===== src/rtl/parking_lane_counter_pkg.sv =====
// Shared types and helpers for the multi-lane parking counter.
// Lane state encoding, sensor codes and a width helper.
package parking_lane_counter_pkg;

   typedef enum logic [2:0] {
      ST_IDLE,
      ST_E1,
      ST_E2,
      ST_E3,
      ST_X1,
      ST_X2,
      ST_X3,
      ST_WAIT
   } lane_st_e;

   localparam logic [1:0] S00 = 2'b00;
   localparam logic [1:0] S10 = 2'b10;
   localparam logic [1:0] S11 = 2'b11;
   localparam logic [1:0] S01 = 2'b01;

   function automatic int clog2(input int v);
      int r;
      r = 0;
      for (int i = 0; i < 31; i++) begin
         if ((1 << i) < v) r = i + 1;
      end
      return r;
   endfunction

endpackage


===== src/rtl/parking_lane_counter_lane_dir_detector.sv =====
// One lane: sync, debounce, direction FSM and stuck-sequence timeout.
// Emits one-cycle registered entry/exit pulses.
module lane_dir_detector
   import parking_lane_counter_pkg::*;
#(
   parameter int DEB_CYC = 4,
   parameter int TIMEOUT = 1000
) (
   input  logic clk,
   input  logic rst,
   input  logic en,
   input  logic a,
   input  logic b,
   output logic sumar,
   output logic restar
);

   localparam int DW = clog2(DEB_CYC + 1);
   localparam int TW = clog2(TIMEOUT + 1);

   logic [1:0] s1_q, s2_q, filt_q, filt_d;
   logic [1:0][DW-1:0] deb_q, deb_d;
   lane_st_e st_q, st_d;
   logic [TW-1:0] tmr_q, tmr_d;
   logic sum_q, sum_d, res_q, res_d;
   logic tmo;

   always_comb begin
      filt_d = filt_q;
      deb_d = deb_q;
      for (int i = 0; i < 2; i++) begin
         if (s2_q[i] == filt_q[i]) begin
            deb_d[i] = '0;
         end else if (deb_q[i] == DW'(DEB_CYC - 1)) begin
            filt_d[i] = s2_q[i];
            deb_d[i] = '0;
         end else begin
            deb_d[i] = deb_q[i] + 1'b1;
         end
      end
   end

   assign tmo = (tmr_q == TW'(TIMEOUT))
             && (st_q != ST_IDLE)
             && (st_q != ST_WAIT);

   always_comb begin
      st_d = st_q;
      sum_d = 1'b0;
      res_d = 1'b0;
      if (!en) begin
         st_d = ST_IDLE;
      end else if (filt_q == S00) begin
         st_d = ST_IDLE;
         sum_d = (st_q == ST_E3);
         res_d = (st_q == ST_X3);
      end else if (tmo) begin
         st_d = ST_WAIT;
      end else begin
         unique case (st_q)
            ST_IDLE: begin
               if (filt_q == S10) st_d = ST_E1;
               else if (filt_q == S01) st_d = ST_X1;
               else st_d = ST_WAIT;
            end
            ST_E1: begin
               if (filt_q == S11) st_d = ST_E2;
               else if (filt_q == S01) st_d = ST_WAIT;
            end
            ST_E2: begin
               if (filt_q == S01) st_d = ST_E3;
               else if (filt_q == S10) st_d = ST_E1;
            end
            ST_E3: begin
               if (filt_q == S11) st_d = ST_E2;
               else if (filt_q == S10) st_d = ST_WAIT;
            end
            ST_X1: begin
               if (filt_q == S11) st_d = ST_X2;
               else if (filt_q == S10) st_d = ST_WAIT;
            end
            ST_X2: begin
               if (filt_q == S10) st_d = ST_X3;
               else if (filt_q == S01) st_d = ST_X1;
            end
            ST_X3: begin
               if (filt_q == S11) st_d = ST_X2;
               else if (filt_q == S01) st_d = ST_WAIT;
            end
            ST_WAIT: st_d = ST_WAIT;
         endcase
      end
   end

   // Saturate so a long dwell in IDLE/WAIT cannot wrap.
   always_comb begin
      if (!en || (st_d != st_q)) tmr_d = '0;
      else if (tmr_q == TW'(TIMEOUT)) tmr_d = tmr_q;
      else tmr_d = tmr_q + 1'b1;
   end

   always_ff @(posedge clk or negedge rst) begin
      if (!rst) begin
         s1_q <= '0;
         s2_q <= '0;
         filt_q <= '0;
         deb_q <= '0;
         st_q <= ST_IDLE;
         tmr_q <= '0;
         sum_q <= 1'b0;
         res_q <= 1'b0;
      end else begin
         s1_q <= {a, b};
         s2_q <= s1_q;
         filt_q <= filt_d;
         deb_q <= deb_d;
         st_q <= st_d;
         tmr_q <= tmr_d;
         sum_q <= sum_d;
         res_q <= res_d;
      end
   end

   assign sumar = sum_q;
   assign restar = res_q;

endmodule


===== src/rtl/parking_lane_counter.sv =====
// Multi-lane parking occupancy counter with saturation flags.
// Lane pulses are netted each cycle into one registered count.
module parking_lane_counter
   import parking_lane_counter_pkg::*;
#(
   parameter int LANES = 2,
   parameter int CNT_W = 8,
   parameter int CAPACITY = 100,
   parameter int DEB_CYC = 4,
   parameter int TIMEOUT = 1000
) (
   input  logic             clk,
   input  logic             rst,
   input  logic             en,
   input  logic             clr,
   input  logic [LANES-1:0] a,
   input  logic [LANES-1:0] b,
   output logic [LANES-1:0] sumar,
   output logic [LANES-1:0] restar,
   output logic [CNT_W-1:0] count,
   output logic             full,
   output logic             empty,
   output logic             ovf,
   output logic             udf
);

   localparam int NW = CNT_W + clog2(LANES) + 2;
   localparam logic signed [NW-1:0] CAP_S = NW'(CAPACITY);

   logic [CNT_W-1:0] count_q, count_d;
   logic ovf_q, ovf_d, udf_q, udf_d;
   logic signed [NW-1:0] net;

   for (genvar g = 0; g < LANES; g++) begin : g_lane
      lane_dir_detector #(
         .DEB_CYC(DEB_CYC),
         .TIMEOUT(TIMEOUT)
      ) u_lane (
         .clk   (clk),
         .rst   (rst),
         .en    (en),
         .a     (a[g]),
         .b     (b[g]),
         .sumar (sumar[g]),
         .restar(restar[g])
      );
   end

   always_comb begin
      net = $signed(NW'(count_q));
      for (int i = 0; i < LANES; i++) begin
         net = net + $signed(NW'(sumar[i]))
                   - $signed(NW'(restar[i]));
      end
   end

   always_comb begin
      count_d = count_q;
      ovf_d = ovf_q;
      udf_d = udf_q;
      if (clr) begin
         count_d = '0;
         ovf_d = 1'b0;
         udf_d = 1'b0;
      end else if (net > CAP_S) begin
         count_d = CNT_W'(CAPACITY);
         ovf_d = 1'b1;
      end else if (net[NW-1]) begin
         count_d = '0;
         udf_d = 1'b1;
      end else begin
         count_d = net[CNT_W-1:0];
      end
   end

   always_ff @(posedge clk or negedge rst) begin
      if (!rst) begin
         count_q <= '0;
         ovf_q <= 1'b0;
         udf_q <= 1'b0;
      end else begin
         count_q <= count_d;
         ovf_q <= ovf_d;
         udf_q <= udf_d;
      end
   end

   assign count = count_q;
   assign full = (count_q == CNT_W'(CAPACITY));
   assign empty = (count_q == '0);
   assign ovf = ovf_q;
   assign udf = udf_q;

endmodule


===== config.mk =====
export PLATFORM = ihp-sg13g2
export DESIGN_NAME = parking_lane_counter
export DESIGN_NICKNAME = d
export VERILOG_FILES = /design/src/rtl/parking_lane_counter_pkg.sv /design/src/rtl/parking_lane_counter_lane_dir_detector.sv /design/src/rtl/parking_lane_counter.sv
export SDC_FILE = /design/constraint.sdc
export NUM_CORES = 1
export LEC_CHECK = 0
export BUFFER_PORTS_ARGS = -buffer_cell sg13g2_buf_2
export CAP_MARGIN = 15
export CORE_MARGIN = 22
export CORE_UTILIZATION = 56
export DETAILED_ROUTE_END_ITERATION = 6
export PLACE_DENSITY = 0.79
export SLEW_MARGIN = 30
export SYNTH_ARGS = -nofsm -noshare
export SYNTH_HDL_FRONTEND = slang
export SYNTH_SLANG_ARGS = --single-unit

===== constraint.sdc =====
create_clock -name clk -period 2 [get_ports clk]
set_clock_uncertainty 0.2 [all_clocks]
set_input_delay 0.3 -clock clk [delete_from_list [all_inputs] [get_ports clk]]
set_output_delay 0.3 -clock clk [all_outputs]
set_load 0.02 [all_outputs]

==> results of run 1 <==
==> area by class of cell <==
type                       instances  area share, %
inverter                          23           1.57
sequential                        63           36.3
multi-input combinational        376           45.4
clock inverter                     1         0.0638
timing repair buffer             111           12.0
tie                                1         0.0851
clock buffer                      17           4.60
==> synthesized netlist by cell type, drive strengths merged <==
cell type	number
a21oi	29
nand2b	14
nor3	21
tielo	1
nand3	16
buf	39
mux2	6
nand4	7
nor2b	10
a21o	7
xor2	10
xnor2	39
or2	8
dfrbpq	63
nor2	69
nor4	14
a22oi	9
and2	10
o21ai	32
and3	2
nand2	45
or4	1
nand3b	4
inv	23
or3	6
a221oi	15
and4	2
==> kinds of logic (layout without fill, tap and decap cells) <==
family / count (synthesis) / after routing / synth area share, %
AND/OR/NAND/NOR: 229 / 229 / 26.9
AO/OA/AOI/OAI: 92 / 92 / 12.8
flip-flops: 63 / 63 / 40.9
buffers and inverters: 62 / 152 / 8.48
XOR/XNOR: 49 / 49 / 9.42
multiplexers: 6 / 6 / 1.47
other: 1 / 1 / 0.0961
==> state kept, by name, summed over array words and instances, names as in the netlist <==
| register | flops |
|---|---|
| g_lane.u_lane.sumar | 2 |
| g_lane.u_lane.s1_q | 4 |
| g_lane.u_lane.filt_q | 4 |
| ovf | 1 |
| g_lane.u_lane.restar | 2 |
| g_lane.u_lane.tmr_q | 20 |
| g_lane.u_lane.deb_q | 12 |
| g_lane.u_lane.s2_q | 4 |
| udf | 1 |
| count | 7 |
| g_lane.u_lane.st_q | 6 |
==> critical path: stages (launching register included) <==
cell and delay [ps]:
dfrbpq_2 220, buf_2 110, nand2b_1 90, buf_4 120, o21ai_1 70, a22oi_1 140
nand3_1 160, or3_1 180, o21ai_1 180, buf_2 140, nor4_2 40, a221oi_1 100
buf_2 130, nor2_1 40
==> final timing paths <==
check                                             to  slack (ps)  cells past startpoint
min in group asynchronous    g_lane[0].u_lane.restar         140                      2
min reg2reg                 g_lane[1].u_lane.s2_q[1]           2                      0
max reg2reg                                 count[0]         -30                     13
max                                         count[0]         -30                     13
max in group asynchronous  g_lane[0].u_lane.tmr_q[6]        1130                      3
min                         g_lane[1].u_lane.s2_q[1]           2                      0
==> what timing repair did <==
| item | 4_1_cts | 5_1_grt |
|---|---|---|
| setup buffers | 11 | 22 |
| gates resized for setup | 9 | 18 |
| endpoints found under the hold margin | 7 | 0 |
| hold buffers | 7 | 0 |
| pin swaps | 8 | 16 |
| setup endpoints to repair | 5 | 16 |
| cloned | 0 | 0 |
==> power by group through the flow <==
stage	logic (mW)	clock network (mW)	registers, mW
floorplan	1.21	0	2.14
global placement	1.47	0	2.20
detailed placement	1.52	0	2.21
CTS	1.58	0.961	2.20
global route	1.82	1.01	2.23
finish	1.64	0.945	2.20
==> per-layer routing <==
layer / vias up / track usage [%]
Metal1: 1934 / -
Metal4: 2 / 0.0886
Metal2: 1667 / 20.0
Metal5: - / 0
Metal3: 163 / 9.81
==> impl_results.md, run 1 <==
* # nets final at 601
* Pre-CTS WS at -73.1 ps
* Mean area per synthesized cell at 15.0 sq um
* Pleak at 337 nW
* Row cnt at 30
* DIE AREA at 25600 sq um
* Top cell type's share of synthesized area at 40.9%
* Final hold violations at 0
* Synth Register Bits at 63
* RSZ-0062 raised after global routing: true
* CP Max Fanout at 6
* Startpoint type of the worst setup path: flop
* Placed Cells at 550
* H-Tree Depth at 4
* Highest-count cells in the layout ignoring fill and taps: 63 x nor2_1, 59 x dfrbpq_1, 59 x buf_1, 44 x nand2_1, 39 x xnor2_1
* Failing checks: fanout limit, setup timing
* Synth top area cells: dfrbpq_1 41%, xnor2_1 7.5%, nor2_1 6.4%
* Metal2 WL at 7310 um
* Max-fanout violation count at 1
* Combinational share of power at 34.3%
* Peak supply drop at 9050 uV
* Cell taking the most area after synthesis: dfrbpq_1
* Tmin final at 2030 ps
* Synth Instances at 502
* Avg WL per Cell at 22.4 um
* Metal3 WL post-DR at 5210 um
* Avg Vias per Cell at 6.36
* Clk buf depth at 2
* Final setup violating endpoints at 4
* Largest net degree at the start of global routing at 17
* Final Worst Setup Slack at -27.5 ps
* Worst flop-to-flop path startpoint: g_lane[0].u_lane.restar
* Diode count at 0
* Distinct cells, synth at 42
* HPWL after DPL at 9800 um
* Data required time of the worst path at 2010 ps
* Mapped cell area at 7550 sq um
* Vias in the first global route at 3610
* Worst min path class: reg2reg
* CTS sink cnt at 63
* Pre-Repair DR Iteration Count at 6
* Hold_sp: g_lane[1].u_lane.s1_q[1]
* # DRC at 0
* Max-cap viol count at 0
* Fin area at 8530 sq um
* CTS root buf: buf_4
* Area taken by multi-input logic gates at 3870 sq um
* Net Sw Frac at 30.4%
* Worst Setup End Kind: flop
* Fin cells at 592
* Status: complete, but fails checks
* Final Max Slew Viols at 0
* YS warnings at 1
* Seq pwr share at 46.0%
* Placed cell area at 7740 sq um
* CTS clk-pin slew, worst paths at 30 ps
* I/O pins at 24
* IO buf count at 22
* Switching power at 1.46 mW
* TNS Setup at -105 ps
* Worst slew pin tran at 233 ps
* Gr usage total at 7.16%
* Final Util at 65.0%
* Die Height at 160 um
* Syn_nets at 510
* GRT overflow at 0
* Layout area overhead at 13.0%
* Starting Density at 57.6%
* GP Congestion at 0.516
* PD cells at 562 nW/um^2
* Sequential fraction of the synthesis area at 40.9%
* Setup CP Type: reg2reg
* Routed wire length at 13300 um
* Initial antenna violation count at 0
* Pint at 3.33 mW
* Die width at 160 um
* Metal4 WL at 748 um
* Worst slew margin at 90.7%
* Clock power frac at 19.7%
* Min Hold Slack at 2.08 ps
* First-pass GRT wire length at 21800 um
* TritonCTS Buffers at 17
* Max Freq at 493 MHz
* Antenna-violating nets left at 0
* Period utilization at 101%
* Register area at 3090 sq um
* Routed vias at 3766
* Max layer used: Metal5
* Overall power at 4.79 mW
* Number of DRC markers in iteration 0 at 274
* Core Box Area at 13100 sq um
* TritonCTS clock tree: built
* Critical path arrival at 2040 ps
* Worst-Skew Late Latency at 320 ps
* Critical Path Start: g_lane[0].u_lane.restar
* Commonest non-fill, non-tap cell in the layout: nor2_1
* Share of layout cells above drive strength 1 at 15.4%
* Well Taps at 0
* Filler cells at 646
Power figures use the tool's default switching activity.
==> inputs of run 2 (changes only) <==
--- a/config.mk
+++ b/config.mk
@@ -5,12 +5,13 @@
 export SDC_FILE = /design/constraint.sdc
 export NUM_CORES = 1
 export LEC_CHECK = 0
+export ABC_AREA = 1
 export BUFFER_PORTS_ARGS = -buffer_cell sg13g2_buf_2
 export CAP_MARGIN = 15
 export CORE_MARGIN = 22
-export CORE_UTILIZATION = 56
+export CORE_UTILIZATION = 54
 export DETAILED_ROUTE_END_ITERATION = 6
-export PLACE_DENSITY = 0.79
+export PLACE_DENSITY = 0.77
 export SLEW_MARGIN = 30
 export SYNTH_ARGS = -nofsm -noshare
 export SYNTH_HDL_FRONTEND = slang
==> impl_results.md, run 2 <==
* Status: complete, but fails checks
* Failing checks: hold timing, fanout limit, setup timing
* Pre-Repair DR Iteration Count at 4
* Final hold violations at 1
* Starting Density at 55.5%
* # DRC at 0
* Antenna-violating nets left at 0
* Vias in the first global route at 2988
* Fin area at 7460 sq um
* Die Height at 152 um
* H-Tree Depth at 4
* Worst min path class: reg2reg
* Initial antenna violation count at 0
* Share of layout cells above drive strength 1 at 14.2%
* Combinational share of power at 44.6%
* # nets final at 538
* Largest Register: g_lane.u_lane.tmr_q
* Mapped cell area at 6350 sq um
* GRT overflow at 0
* Top cell type's share of synthesized area at 48.6%
* Filler cells at 591
* Avg WL per Cell at 18.1 um
* DIE AREA at 23200 sq um
* Fin cells at 543
* Pint at 3.85 mW
* Avg Vias per Cell at 5.54
* Worst slew pin tran at 223 ps
* Mean area per synthesized cell at 14.0 sq um
* Max Freq at 475 MHz
* Placed Cells at 483
* Final setup violating endpoints at 7
* Placed cell area at 6620 sq um
* Routed vias at 3006
* Metal3 WL post-DR at 3980 um
* Clock power frac at 17.7%
* Setup CP Type: reg2reg
* Worst-Skew Late Latency at 330 ps
* R2r setup slk at -100 ps
* Pre-CTS WS at -121 ps
* Largest net degree at the start of global routing at 17
* Synth Register Bits at 63
* Area taken by multi-input logic gates at 2860 sq um
* Synth Instances at 452
* Seq pwr share at 37.7%
* Worst Setup End Kind: flop
* Commonest non-fill, non-tap cell in the layout: inv_1
* CTS sink cnt at 63
* Largest register FFs at 20
* Highest-count cells in the layout ignoring fill and taps: 69 x inv_1, 67 x nand2_1, 60 x dfrbpq_1, 58 x nor2_1, 49 x buf_1
* Worst slew margin at 91.1%
* Syn_nets at 460
* CP Max Fanout at 6
* Max-cap viol count at 0
* Period utilization at 105%
* Net Sw Frac at 34.7%
* Row cnt at 28
* Number of DRC markers in iteration 0 at 121
* Startpoint type of the worst setup path: flop
* Overall power at 5.89 mW
* Sequential fraction of the synthesis area at 48.6%
* Gr usage total at 6.09%
* Die width at 152 um
* Pleak at 287 nW
* Max-fanout violation count at 1
* Cell taking the most area after synthesis: dfrbpq_1
* Core Box Area at 11400 sq um
* PD cells at 790 nW/um^2
* CTS root buf: buf_4
* Metal4 WL at 299 um
* Critical path arrival at 2110 ps
* TritonCTS Buffers at 17
* HPWL after DPL at 7320 um
* RSZ-0062 raised after global routing: true
* Peak supply drop at 18500 uV
* Min Hold Slack at -1.35 ps
* Layout area overhead at 17.5%
* Well Taps at 0
* Routed wire length at 9810 um
* IO buf count at 22
* Post-synth top cells: 77 x nand2_1, 69 x inv_1, 63 x dfrbpq_1
* Tmin final at 2100 ps
* Final Max Slew Viols at 0
* Register area at 3090 sq um
* GP Congestion at 0.494
* Most common cell in the netlist: nand2_1
* Synth top area cells: dfrbpq_1 49%, nand2_1 8.8%, nor2_1 7.0%
* Data required time of the worst path at 2010 ps
* Post-synth top flop: dfrbpq_1
* Metal2 WL at 5530 um
* I/O pins at 24
* Switching power at 2.04 mW
* Final Worst Setup Slack at -104 ps
* CTS clk-pin slew, worst paths at 30 ps
* YS warnings at 1
* Clk buf depth at 2
* TritonCTS clock tree: built
* First-pass GRT wire length at 16500 um
* Distinct cells, synth at 25
* Diode count at 0
==> run 2: timing repair <==
action,4_1_cts,5_1_grt
setup buffers,15,5
pin swaps,8,14
endpoints found under the hold margin,11,0
hold buffers,8,0
resized for setup,9,11
endpoints found under the setup margin,8,9
==> run 2: cells by family (layout without fill, tap and decap cells) <==
kind of cell / Yosys count / in the layout / synth area share (%)
AOI/OAI and AO/OA: 35 / 35 / 5.20
xor gates and xnor gates: 32 / 32 / 7.32
buffers and inverters: 79 / 170 / 7.06
and+or+nand+nor: 241 / 241 / 31.4
DFF: 63 / 63 / 48.6
other: 1 / 1 / 0.114
muxes: 1 / 1 / 0.286
==> run 2: stage by stage <==
stage | utilization [%] | hold WS (ps) | setup TNS [ps]
global route | 65.3 | 2.18 | -1660
floorplan | - | -16.4 | 0
CTS | 64.6 | 0.0766 | -268
global placement | 57.9 | -14.6 | -22.6
detailed placement | 57.9 | -8.78 | -649
finish | 65.3 | -1.35 | -505
==> run 2: worst paths after layout <==
kind / startpoint / endpoint / cells past startpoint
worst max-delay path: g_lane[0].u_lane.sumar / count[1] / 19
worst min-delay path: g_lane[0].u_lane.s1_q[1] / g_lane[0].u_lane.s2_q[1] / 0
worst max register to register: g_lane[0].u_lane.sumar / count[1] / 19
worst min register to register: g_lane[0].u_lane.s1_q[1] / g_lane[0].u_lane.s2_q[1] / 0
max in group asynchronous: rst / g_lane[0].u_lane.st_q[2] / 4
min in group asynchronous: rst / g_lane[1].u_lane.tmr_q[5] / 2
==> run 2: final cells by class <==
class                   instances  share of cell area [%]
flip-flops and latches         63                    41.4
clock buffers                  31                    6.62
multi-input cells             309                    38.4
clock inverters                 1                  0.0730
tie cells                       1                  0.0973
inverters                      70                    5.16
repair buffers                 68                    8.20
==> run 2: worst max-delay path: stages (launching register included) <==
cell and delay, ps:
dfrbpq_2 200, inv_2 40, nand2_2 70, xnor2_1 160
nand2_2 140, nand2_2 60, nand3_1 110, nand2_1 60
nand2_1 60, nand2_2 80, xnor2_1 120, nand2_1 100
nor2_2 70, nand2_2 50, nand2_2 40, xor2_1 140
nand2_2 100, nand2_2 40, nand2_2 70, nor2b_1 60
==> run 2: power by group through the flow <==
stage | Clock (mW) | Sequential (mW) | Combinational, mW
floorplan | 0 | 2.22 | 1.76
global placement | 0 | 2.23 | 2.17
detailed placement | 0 | 2.24 | 2.26
CTS | 1.06 | 2.22 | 2.48
global route | 1.12 | 2.24 | 2.93
finish | 1.04 | 2.22 | 2.63
==> run 2: per-layer routing <==
layer,vias up,GRT usage (%),share of wire (%)
Metal1,1641,-,-
Metal2,1302,16.4,56
Metal3,63,8.81,41
Metal4,0,0.0982,3.0
Metal5,-,0,0
==> inputs of run 3 (changes only) <==
--- a/config.mk
+++ b/config.mk
@@ -9,9 +9,9 @@
 export BUFFER_PORTS_ARGS = -buffer_cell sg13g2_buf_2
 export CAP_MARGIN = 15
 export CORE_MARGIN = 22
-export CORE_UTILIZATION = 54
+export CORE_UTILIZATION = 60
 export DETAILED_ROUTE_END_ITERATION = 6
-export PLACE_DENSITY = 0.77
+export PLACE_DENSITY = 0.82
 export SLEW_MARGIN = 30
 export SYNTH_ARGS = -nofsm -noshare
 export SYNTH_HDL_FRONTEND = slang
==> constraint.sdc (replaced) <==
create_clock -name clk -period 2.1 [get_ports clk]
set_clock_uncertainty 0.2 [all_clocks]
set_input_delay 0.315 -clock clk [delete_from_list [all_inputs] [get_ports clk]]
set_output_delay 0.315 -clock clk [all_outputs]
set_load 0.02 [all_outputs]
==> impl_results.md, run 3 (synthesis results as in run 2) <==
* Status: complete, but fails checks
* Failing checks: hold timing, fanout limit
* Critical path arrival at 2080 ps
* Tmin final at 2080 ps
* Register area at 3090 sq um
* RSZ-0062 raised after global routing: true
* Die width at 147 um
* Max Freq at 481 MHz
* Worst Setup End Kind: flop
* Fin cells at 523
* Peak supply drop at 8210 uV
* Highest-count cells in the layout ignoring fill and taps: 70 x inv_1, 66 x nand2_1, 61 x nor2_1, 60 x dfrbpq_1, 37 x nor3_1
* Avg Vias per Cell at 5.73
* Metal4 WL at 318 um
* IO buf count at 22
* PD cells at 741 nW/um^2
* Initial antenna violation count at 0
* Diode count at 0
* Worst-Skew Late Latency at 330 ps
* Largest Register: g_lane.u_lane.tmr_q
* CTS sink cnt at 63
* Final Max Slew Viols at 0
* Worst slew pin tran at 258 ps
* GRT overflow at 0
* Min Hold Slack at -0.401 ps
* Startpoint type of the worst setup path: flop
* Largest net degree at the start of global routing at 17
* Max layer used: Metal4
* GP Congestion at 0.507
* # nets final at 532
* Antenna-violating nets left at 0
* Row cnt at 27
* Data required time of the worst path at 2100 ps
* Clk buf depth at 2
* I/O pins at 24
* Gr usage total at 6.43%
* Die Height at 147 um
* Final Util at 69.7%
* Area taken by multi-input logic gates at 2840 sq um
* Largest register FFs at 20
* Worst slew margin at 89.7%
* Worst min path class: reg2reg
* Commonest non-fill, non-tap cell in the layout: inv_1
* Placed Cells at 480
* Period utilization at 99.0%
* Share of layout cells above drive strength 1 at 13.4%
* TritonCTS clock tree: built
* CTS root buf: buf_4
* Metal3 WL post-DR at 3950 um
* Filler cells at 479
* Number of DRC markers in iteration 0 at 169
* CTS clk-pin slew, worst paths at 30 ps
* H-Tree Depth at 4
* Pleak at 247 nW
* Routed vias at 2999
* DIE AREA at 21600 sq um
* Core Box Area at 10500 sq um
* Metal2 WL at 5550 um
* Well Taps at 0
* Max-fanout violation count at 1
* Starting Density at 60.5%
* Routed wire length at 9810 um
* Final setup violating endpoints at 0
* Setup CP Type: reg2reg
* # DRC at 0
* Avg WL per Cell at 18.8 um
* Max-cap viol count at 0
* Vias in the first global route at 2892
* TritonCTS Buffers at 17
* First-pass GRT wire length at 15800 um
* Pre-Repair DR Iteration Count at 4
* HPWL after DPL at 7270 um
* Final hold violations at 1
* CP Max Fanout at 5
* Layout area overhead at 15.2%
run 3: cell types whose count changed in the layout (fill, tap and decap cells not counted), moves of 2 or more:
cell	change
buf_1	-21
nor2_1	+3
nor2_2	-3
dlygate4sd3_1	+2
nor2b_1	+2
nor2b_2	-2
run 3: where the power goes:
part	total (mW)	switching, mW	internal (mW)
logic	2.40	1.42	0.976
registers	2.12	0.147	1.97
clock network	0.900	0.326	0.574
run 3: per-layer routing:
metal / track usage, % / vias to the layer above
Metal1: - / 1603
Metal2: 17.4 / 1320
Metal3: 9.36 / 76
Metal4: 0 / 0
Metal5: 0 / -
run 3: repair_timing:
item,in CTS,in global routing
pin swaps,0,13
hold buffers,9,1
gates cloned,0,0
endpoints found under the hold margin,10,4
setup buffers,4,11
resized for setup,0,15
endpoints found under the setup margin,4,8
run 3: cell type report:
cell class	count	area share [%]
inverters	70	5.24
multi-input cells	309	38.9
flip-flops and latches	63	42.3
clock buffers	17	5.36
clock inverters	1	0.0745
repair buffers	62	7.99
tie cells	1	0.0993
run 3: through the flow:
step	setup WS (ps)	instance area [sq um]	power, mW	hold WS (ps)	setup TNS, ps
6_report	21.2	7310	5.41	-0.401	0
3_5_place_dp	-25.5	6590	4.24	-11.1	-65.0
4_1_cts	14.1	7170	5.21	5.30	0
3_3_place_gp	116	6590	4.15	-16.3	0
2_1_floorplan	98.7	6350	3.78	-16.4	0
5_1_grt	-151	7310	5.76	3.48	-799
run 3: critical path: stages (launching register included):
cell and delay, ps:
dfrbpq_2 200, inv_2 40, nand2_2 70, xnor2_1 130
nand3_1 140, nand2_2 50, nand3_1 80, nand2_2 50
xor2_1 110, buf_2 120, xnor2_1 100, nor2_1 90
nand2_1 80, nand2_2 50, xor2_1 160, nand2_2 90
nand2_2 40, nand2_2 70, nor2b_1 70
run 3: final timing paths:
kind	startpoint	endpoint	slack, ps	cells after the start
max in group asynchronous	rst	count[1]	790	4
worst max register to register	g_lane[0].u_lane.sumar	count[4]	20	18
worst max-delay path	g_lane[0].u_lane.sumar	count[4]	20	18
worst min-delay path	g_lane[0].u_lane.s1_q[0]	g_lane[0].u_lane.s2_q[0]	-0.4	0
worst min register to register	g_lane[0].u_lane.s1_q[0]	g_lane[0].u_lane.s2_q[0]	-0.4	0
min in group asynchronous	rst	g_lane[1].u_lane.s2_q[0]	380	2
